==> config.mk <==
export PLATFORM = asap7
export DESIGN_NAME = rca
export DESIGN_NICKNAME = d
export VERILOG_FILES = /design/src/rtl/rca.sv
export SDC_FILE = /design/constraint.sdc
export NUM_CORES = 1
export LEC_CHECK = 0
export ABC_AREA = 1
export ABC_CLOCK_PERIOD_IN_PS = 225
export BUFFER_PORTS_ARGS = -buffer_cell BUFx3_ASAP7_75t_R
export CORE_AREA = 1 1 5.1 5.3
export CORNER = TC
export DETAILED_ROUTE_END_ITERATION = 10
export DIE_AREA = 0 0 6.1 6.3
export MAX_ROUTING_LAYER = M5
export SYNTH_ARGS = -nofsm -noshare
export SYNTH_HDL_FRONTEND = slang
export SYNTH_SLANG_ARGS = --single-unit
==> constraint.sdc <==
# times in ps, capacitances in fF
create_clock -name clk -period 225 [get_ports clk]
set_input_delay 22.5 -clock clk [delete_from_list [all_inputs] [get_ports clk]]
set_output_delay 22.5 -clock clk [all_outputs]
set_load 1 [all_outputs]
==> src/rtl/rca.sv <==
// Registered ripple-carry adder: {cout, s} = a + b + cin through a chain of
// full-adder cells, with a signed-overflow flag, all registered with 1-cycle latency.
module rca #(
    parameter int WIDTH = 4
) (
    input  logic             clk,
    input  logic             rst,
    input  logic [WIDTH-1:0] a,
    input  logic [WIDTH-1:0] b,
    input  logic             cin,
    input  logic             in_valid,
    output logic [WIDTH-1:0] s,
    output logic             cout,
    output logic             ovf,
    output logic             out_valid
);

    // Valid semantics: an operation is accepted on every rising edge where
    // in_valid=1 (no backpressure); out_valid is high for exactly the cycle
    // after each accepted operation and s/cout/ovf hold otherwise.

    logic [WIDTH:0]   carry;
    logic [WIDTH-1:0] sum;
    logic             ovf_next;

    assign carry[0] = cin;

    for (genvar i = 0; i < WIDTH; i++) begin : g_cell
        logic p;
        assign p            = a[i] ^ b[i];
        assign sum[i]       = p ^ carry[i];
        assign carry[i + 1] = (a[i] & b[i]) | (p & carry[i]);
    end

    // Carry into the MSB vs. carry out of it; for WIDTH=1 the former is cin.
    assign ovf_next = carry[WIDTH - 1] ^ carry[WIDTH];

    always_ff @(posedge clk) begin
        if (rst) begin
            s         <= '0;
            cout      <= 1'b0;
            ovf       <= 1'b0;
            out_valid <= 1'b0;
        end else begin
            out_valid <= in_valid;
            if (in_valid) begin
                s    <= sum;
                cout <= carry[WIDTH];
                ovf  <= ovf_next;
            end
        end
    end

endmodule

==> results of run 1 <==
## registers in the layout, summed over array words and instances, names as in the netlist
signal     count
s              4
cout           1
out_valid      1
ovf            1
## final timing paths
path	endpoint
worst max-delay path	s[3]$_SDFFE_PP0P_
worst min-delay path	out_valid$_SDFF_PP0_
worst max register to register	s[1]$_SDFFE_PP0P_
worst min register to register	s[3]$_SDFFE_PP0P_
## placed cells by master, fill, tap and decap left out, drive strengths merged
cell type	count
BUF	23
INV	17
AOI21	7
DFFHQN	7
AO21	6
FA	4
NOR2	2
NAND3	1
## kinds of logic (layout without fill, tap and decap cells)
kind of cell / after synthesis / after routing / share of synthesized area
buf+inv: 18 / 40 / 0.1816
compound gates: 13 / 13 / 0.2421
flops: 7 / 7 / 0.3684
fa+ha+maj: 4 / 4 / 0.1474
simple gates: 3 / 3 / 0.06053
## where the power goes
group / internal (mW) / switching (mW)
logic: 0.0148 / 0.0140
registers: 0.0406 / 0.00151
clock network: 0.0179 / 0.0137
total: 0.0733 / 0.0292
## layout make-up
type	instances	area [um2]	area share
multi-input combinational	20	2.493	0.3032
timing repair buffer	19	1.662	0.2021
inverter	17	0.8602	0.1046
sequential	7	2.041	0.2482
tap	30	0.8748	0.1064
clock buffer	4	0.2916	0.03546
## critical path: cells and delay by family
family / cells / cell delay (ps)
AO/OA/AOI/OAI: 1 / 13
adder cells (fa/ha/maj): 4 / 121
buffers and inverters: 4 / 68
## metal layers
layer / track usage / vias to the layer above
M1: - / 166
M2: 0.05791 / 180
M3: 0.05696 / 23
M4: 0.01606 / 13
M5: 0.04244 / 0
M6: - / 0
M7: - / -
==> metrics.txt, run 1 <==
vias per cell 3.938; clock-pin slew on the worst setup and hold paths 15 ps; leading area contributor after synthesis DFFHQNx1; Final nets 84; number of global-route vias before repair 411; worst r2r src s[1]$_SDFFE_PP0P_; crit path kind primary input to register; M3 Routed Length 34 um; top-count cell post-synth INVx1; CTS sink cnt 7; IO Pins 19; total congestion overflow 0; Critical Path End Type register; Cell Area, Placed 7.932 um2; Ys Warns 1; total power 102.5 uW; antenna cells 0; layout cell share with drive strength beyond 1 0.3731; Yosys cell types 10; Critical Path AT 225 ps; share of the synthesized area in the top cell type 0.3684; final WL 84 um; PnR worst setup slack 24.37 ps; Initial Util 0.3378; # rows 15; Post-Syn Nets 61; Die Wd 6.100 um; register area share after synthesis 0.3684; max_cap viols 0; Mapped Avg Cell Area 0.1231 um2; Worst R2R Path Depth 2; min Tclk post-route 200.6 ps; RSZ-0062 raised after global routing false; largest net degree at the start of global routing 9; Pwr Density 12460 nW/um2; setup_tns 0 ps; worst hold margin 2.938 ps; Setup-failing EPs final 0; M2 WL 29 um; die area 38.43 um2; latest clock arrival within the worst-skew pair 37 ps; post-cts resize count 0; Remaining DRCs 0; Clock Path Buffers 2; fmax 4984 MHz; placed insts 93; Worst Clk Skew 0 ps; Place WS -23.03 ps; first-pass GRT wire length 158 um; Synth area leaders DFFHQNx1 37%, AOI21x1 15%, FAx1 15%, INVx1 12%, AO21x1 9.5%; router iterations before antenna repair 2; Final Max Tran Viols 0; VDD IR max 0.002572 V; Final HPWL DP 77.90 um; htree depth 1; Detail Route Antenna Nets 0; Critical Path Max Stage Delay 39 ps; CP Max Fanout 2; Cell Area, Synth 5.540 um2; Hold Vio Cnt, Final 0; PortBufs 18; Leakage 5.942 nW; Final Util 0.5013; list of most frequent post-synthesis cells 15 x INVx1, 7 x AOI21x1, 7 x DFFHQNx1; outcome finished clean; Fill cells 109; CP required 249 ps; design area 8.223 um2; fraction of registers with async set/reset 0; HP Class primary input to register; Crit-path slowest cell FAx1; slew margin rel. 0.8553; Avg WL per Cell 0.8660 um; CTS root buf BUFx2; DR WL M4 9 um; Most used DFF post-synth DFFHQNx1; worst-path cell chain BUFx3 -> FAx1 -> INVx1 -> FAx1 -> FAx1 -> INVx1 -> FAx1 -> INVx1 -> AOI21x1; Slew @ Worst Pin 46.30 ps; Die Height 6.300 um; R2R Setup Slk 122 ps; uppermost routed layer M5; FF+latch count, synth 7; core area 16.40 um2; GPL Wtd Cong 0.4773; CTS tree done; hold depth 2; CTS Hold Buffers Added 0; CP startpoint kind primary input; DR vias 382; Hold Crit Start rst; CP startpoint b[0]; area grow syn2layout 48.43%; postcts setup bufs 0; Mapped Cells 45; GRT Total Usage 0.04490; Final Instance Count excl. Fillers 97; Final period util 0.8917; drt initial violations 4; Num CTS Buffers 3; cell mode on critical path FAx1
Note: power is estimated with default switching activity, not from simulation.
==> run 2: changes to the inputs <==
Settings changed: ABC_CLOCK_PERIOD_IN_PS 225 to 210, GPL_ROUTABILITY_DRIVEN from default to 0.
Clock period 225 ps to 210 ps, I/O delays scaled along.
==> run 2 against run 1 <==
First-iteration DRC count up 50%. Worst setup slack lost 14 ps. Count of clock-buffer cells in the layout is the same. Die area unchanged. Register-to-register slack worse by 15 ps. Sequential power up 7.4%. Critical path depth unchanged. Utilization stayed put. Sequential share of layout area stayed put. Via count increased by 2.4%. Non-clock buffer count unchanged. Highest routed layer unchanged.
==> metrics.txt, run 2 (synthesis gave the netlist of run 1 again) <==
Setup-failing EPs final 0 (unchanged); die area 38.43 um2 (unchanged); Final period util 0.9491; Avg WL per Cell 0.9175 um (was 0.8660 um); clock-pin slew on the worst setup and hold paths 15 ps (about the same); IO Pins 19 (unchanged); fmax 5017 MHz; slew margin rel. 0.8374 (was 0.8553); CTS sink cnt 7 (unchanged); largest net degree at the start of global routing 9 (unchanged); Final Util 0.5013 (unchanged); Critical Path Max Stage Delay 39 ps (about the same); FF+latch area 2.041 um2 (unchanged); htree depth 1 (unchanged); design area 8.223 um2 (unchanged); latest clock arrival within the worst-skew pair 37 ps (about the same); Hold Vio Cnt, Final 0 (unchanged); max reg flops 4 (unchanged); Cell Area, Placed 7.932 um2 (unchanged); min Tclk post-route 199.3 ps; Clock Path Buffers 2 (unchanged); Final Max Tran Viols 0 (unchanged); Num CTS Buffers 3 (unchanged); total congestion overflow 0 (unchanged); Buf+Inv Stages, Crit Path 4 (unchanged); cell mode on critical path FAx1 (unchanged); crit path kind primary input to register (unchanged); outcome finished clean (unchanged); Die Height 6.300 um (unchanged); postcts setup bufs 0 (unchanged); HP Class primary input to register (unchanged); layer carrying the most global-route usage M2 (unchanged); final WL 89 um (was 84 um); Worst path top cell family by delay adder cells (unchanged); # rows 15 (unchanged); Remaining DRCs 0 (unchanged); Critical Path AT 224 ps (was 225 ps); max_cap viols 0 (unchanged); post-cts resize count 0 (unchanged); Fill cells 103 (was 109); Critical Path End Type register (unchanged); M2 GRT Util 0.06701 (was 0.05791); Top reg by flops s (unchanged); VDD IR max 0.002782 V (was 0.002572 V); GRT Total Usage 0.04561 (was 0.04490); CP startpoint kind primary input (unchanged); Final HPWL DP 80.60 um (was 77.90 um); first-pass GRT wire length 161 um (was 158 um); Detail Route Antenna Nets 0 (unchanged); GR Util M3 0.05533 (was 0.05696); CTS tree done (unchanged); drt initial violations 6 (was 4); commonest non-fill, non-tap cell in the layout BUFx3 (unchanged); CP required 235 ps (was 249 ps); Pwr Density 13400 nW/um2 (was 12460 nW/um2); router iterations before antenna repair 2 (unchanged); worst-path cell chain BUFx3 -> FAx1 -> INVx1 -> FAx1 -> FAx1 -> INVx1 -> FAx1 -> INVx1 -> AOI21x1 (unchanged); number of global-route vias before repair 434 (was 411); layout cell share with drive strength beyond 1 0.3731 (unchanged); leading cell types in the layout, fill and taps excluded 19 x BUFx3, 15 x INVx1, 7 x AOI21x1, 7 x DFFHQNx1, 6 x AO21x1 (unchanged); M4 usage 0.01147 (was 0.01606); RSZ-0062 raised after global routing false (unchanged); area grow syn2layout 48.43% (unchanged); area occupied by multi-input gates 2.493 um2 (unchanged); Die Wd 6.100 um (unchanged); DR vias 391 (was 382); Leakage 5.942 nW (unchanged); Worst Clk Skew 0 ps (unchanged); vias per cell 4.031 (was 3.938); CP Max Fanout 2 (unchanged); Slew @ Worst Pin 52.05 ps (was 46.30 ps); Initial Util 0.3378 (unchanged); CTS Hold Buffers Added 0 (unchanged); CTS root buf BUFx2 (unchanged); core area 16.40 um2 (unchanged); antenna cells 0 (unchanged); Crit-path slowest cell FAx1 (unchanged); Final nets 84 (unchanged); PortBufs 18 (unchanged)
==> run 2: cell counts in the layout (fill, tap and decap cells not counted) <==
No cell type changed its count.
==> run 2: worst paths after layout <==
path	from	to	slack, ps	cells past startpoint
setup / recovery	b[0]	s[3]$_SDFFE_PP0P_	11	9
hold / removal	rst	out_valid$_SDFF_PP0_	1	2
setup reg to reg	s[1]$_SDFFE_PP0P_	s[1]$_SDFFE_PP0P_	107	2
hold reg to reg	ovf$_SDFFE_PP0P_	ovf$_SDFFE_PP0P_	66	2
==> run 2: metrics by stage <==
step / instances / setup TNS, ps / power, mW / setup WS, ps / hold slack, ps
CTS: 97 / 0 / 0.1112 / 8.545 / 1.239
global placement: 93 / -62.93 / 0.07758 / -36.56 / 42.56
floorplan: 45 / -23.19 / 0.06524 / -22.63 / 18.20
finish: 97 / 0 / 0.1102 / 10.69 / 1.231
global route: 97 / 0 / 0.1140 / 0.09365 / 2.200
detailed placement: 93 / -67.64 / 0.07776 / -37.57 / 43.06
==> run 2: worst register-to-register path: stages (launching register included) <==
cell      delay [ps]
DFFHQNx1          53
AO21x1            27
AOI21x1           13
==> run 2: power breakdown <==
part	switching [mW]	leakage (nW)	internal, mW
clock network	0.0148	0.273	0.0191
registers	0.00164	1.59	0.0435
logic	0.0152	4.08	0.0159
==> run 2: layout make-up <==
cell class,count,share of cell area
clock buffers,4,0.03546
inverters,17,0.1046
multi-input cells,20,0.3032
flip-flops and latches,7,0.2482
well taps,30,0.1064
repair buffers,19,0.2021
==> run 2: routing by layer <==
metal  share of wire  routed length (um)
M2              0.37                  33
M3              0.44                  39
M4             0.079                   7
M5              0.11                  10
M6                 0                   0
M7                 0                   0
==> run 3: changes to the inputs <==
Settings changed: HOLD_SLACK_MARGIN from default to 8.0, RECOVER_POWER from default to 25.
==> run 3 against run 2 <==
First-iteration DRC count up 83%. Fmax is essentially flat. Die area stayed put. Power grew 0.87%. Combinational power grew 3%. Critical path type unchanged. Critical endpoint unchanged. Largest cell class unchanged.
==> metrics.txt, run 3 (synthesis gave the netlist of run 1 again) <==
outcome finished clean (unchanged); router iterations before antenna repair 2 (unchanged); DR vias 404 (was 391); max reg flops 4 (unchanged); total power 111.2 uW (was 110.2 uW); antenna cells 0 (unchanged); GRT Total Usage 0.04737 (was 0.04561); Num CTS Buffers 3 (unchanged); Initial Util 0.3378 (unchanged); CTS sink cnt 7 (unchanged); Critical Path End Type register (unchanged); final WL 93 um (was 89 um); Crit-path slowest cell FAx1 (unchanged); CTS root buf BUFx2 (unchanged); VDD IR max 0.002768 V (was 0.002782 V); Final Instance Count excl. Fillers 100 (was 97); placed insts 93 (unchanged); Fill cells 100 (was 103); fmax 5017 MHz (about the same); Pwr Density 13170 nW/um2 (was 13400 nW/um2); M3 Routed Length 41 um (was 39 um); Final period util 0.9492 (was 0.9491); R2R Setup Slk 107 ps (about the same); min Tclk post-route 199.3 ps (about the same); sequential share of power 0.406 (was 0.410); Worst R2R Path Depth 2 (unchanged); Cell Area, Placed 7.932 um2 (unchanged); Hold Vio Cnt, Final 0 (unchanged); Detail Route Antenna Nets 0 (unchanged); HP Class primary input to register (unchanged); clock-pin slew on the worst setup and hold paths 15 ps (about the same); reg2reg end s[1]$_SDFFE_PP0P_ (unchanged); post-cts resize count 0 (unchanged); Internal Power 79.23 uW (was 78.53 uW); Buf+Inv Stages, Crit Path 4 (unchanged); Worst path top cell family by delay adder cells (unchanged); max_cap viols 0 (unchanged); setup_tns 0 ps (unchanged); first-pass GRT wire length 167 um (was 161 um); hold depth 3 (was 2); Place WS -37.57 ps (unchanged); PortBufs 18 (unchanged); cell mode on critical path FAx1 (unchanged); total congestion overflow 0 (unchanged); Final nets 87 (was 84); die area 38.43 um2 (unchanged); Remaining DRCs 0 (unchanged); RSZ-0062 raised after global routing false (unchanged); worst-path cell chain BUFx3 -> FAx1 -> INVx1 -> FAx1 -> FAx1 -> INVx1 -> FAx1 -> INVx1 -> AOI21x1 (unchanged); Top reg by flops s (unchanged); Final HPWL DP 80.60 um (unchanged); CTS tree done (unchanged); CP required 235 ps (about the same); Setup-failing EPs final 0 (unchanged); # rows 15 (unchanged); IO Pins 19 (unchanged); switching share of power 0.2872 (was 0.2873); htree depth 1 (unchanged); design area 8.442 um2 (was 8.223 um2); vias per cell 4.040 (was 4.031); core area 16.40 um2 (unchanged); Die Height 6.300 um (unchanged); Leakage 6.147 nW (was 5.942 nW); clock power share 0.305 (was 0.308); Critical Path AT 224 ps (about the same); Hold EP s[0]$_SDFFE_PP0P_ (was out_valid$_SDFF_PP0_); DR WL M4 7 um (unchanged); M2 WL 33 um (unchanged); latest clock arrival within the worst-skew pair 37 ps (about the same); Final Max Tran Viols 0 (unchanged); worst r2r src s[1]$_SDFFE_PP0P_ (unchanged); Gate power share 0.288 (was 0.282); CP Max Fanout 2 (unchanged); slew margin rel. 0.8374 (unchanged); Clock Path Buffers 2 (unchanged); Hold Crit Start cin (was rst); NetSw 31.92 uW (was 31.66 uW); leading cell types in the layout, fill and taps excluded 19 x BUFx3, 15 x INVx1, 7 x AOI21x1, 7 x BUFx2, 7 x DFFHQNx1 (was 19 x BUFx3, 15 x INVx1, 7 x AOI21x1, 7 x DFFHQNx1, 6 x AO21x1); commonest non-fill, non-tap cell in the layout BUFx3 (unchanged); CP startpoint kind primary input (unchanged); crit path kind primary input to register (unchanged); number of global-route vias before repair 454 (was 434); largest net degree at the start of global routing 9 (unchanged); uppermost routed layer M5 (unchanged); Worst Clk Skew 0 ps (unchanged); Final Util 0.5147 (was 0.5013); worst hold margin 13.92 ps (was 1.231 ps); Critical Path Max Stage Delay 39 ps (about the same); layout cell share with drive strength beyond 1 0.4000 (was 0.3731); Slew @ Worst Pin 52.05 ps (unchanged); area grow syn2layout 52.38% (was 48.43%); drt initial violations 11 (was 6); PnR worst setup slack 10.67 ps (was 10.69 ps); Die Wd 6.100 um (unchanged); Avg WL per Cell 0.9300 um (was 0.9175 um)
-- run 3: cell count changes in the layout (fill, tap and decap cells not counted), sizes merged --
cell	change
BUF	+3
-- run 3: power by group through the flow --
stage          logic (mW)  clock network (mW)  registers (mW)
6_report           0.0321              0.0339          0.0452
5_1_grt            0.0337              0.0360          0.0453
4_1_cts            0.0325              0.0345          0.0452
3_5_place_dp       0.0315                   0          0.0463
3_3_place_gp       0.0312                   0          0.0463
2_1_floorplan      0.0191                   0          0.0461
-- run 3: how the worst max path moves through the flow --
stage | slack (ps) | depth (start not counted) | start | end
2_1_floorplan | -23 | 8 | b[0] | s[3]$_SDFFE_PP0P_
3_3_place_gp | -37 | 9 | b[0] | s[3]$_SDFFE_PP0P_
3_5_place_dp | -38 | 9 | b[0] | s[3]$_SDFFE_PP0P_
4_1_cts | 9 | 9 | b[0] | s[3]$_SDFFE_PP0P_
5_1_grt | 0.09 | 9 | b[0] | s[3]$_SDFFE_PP0P_
6_report | 11 | 9 | b[0] | s[3]$_SDFFE_PP0P_
-- run 3: area by class of cell --
type / count / area [um2] / share of cell area
multi-input cells: 20 / 2.493 / 0.2953
flip-flops and latches: 7 / 2.041 / 0.2418
repair buffers: 22 / 1.881 / 0.2228
well taps: 30 / 0.8748 / 0.1036
inverters: 17 / 0.8602 / 0.1019
clock buffers: 4 / 0.2916 / 0.03454
-- run 3: per-layer routing --
| metal | vias up | GRT usage |
|---|---|---|
| M5 | 0 | 0.04461 |
| M7 | - | - |
| M6 | 0 | - |
| M3 | 23 | 0.05777 |
| M2 | 196 | 0.06907 |
| M4 | 13 | 0.01147 |
| M1 | 172 | - |
-- run 3: worst reg2reg max path, delay by kind of cell (launching register included) --
kind               cells  stage delay [ps]
DFF                    1               53
AOI/OAI and AO/OA      2               39
-- run 3: what timing repair did --
item / CTS / global route
hold buffers: 3 / 0
setup endpoints to repair: 0 / 1
endpoints found under the hold margin: 7 / 0
setup buffers: 0 / 0
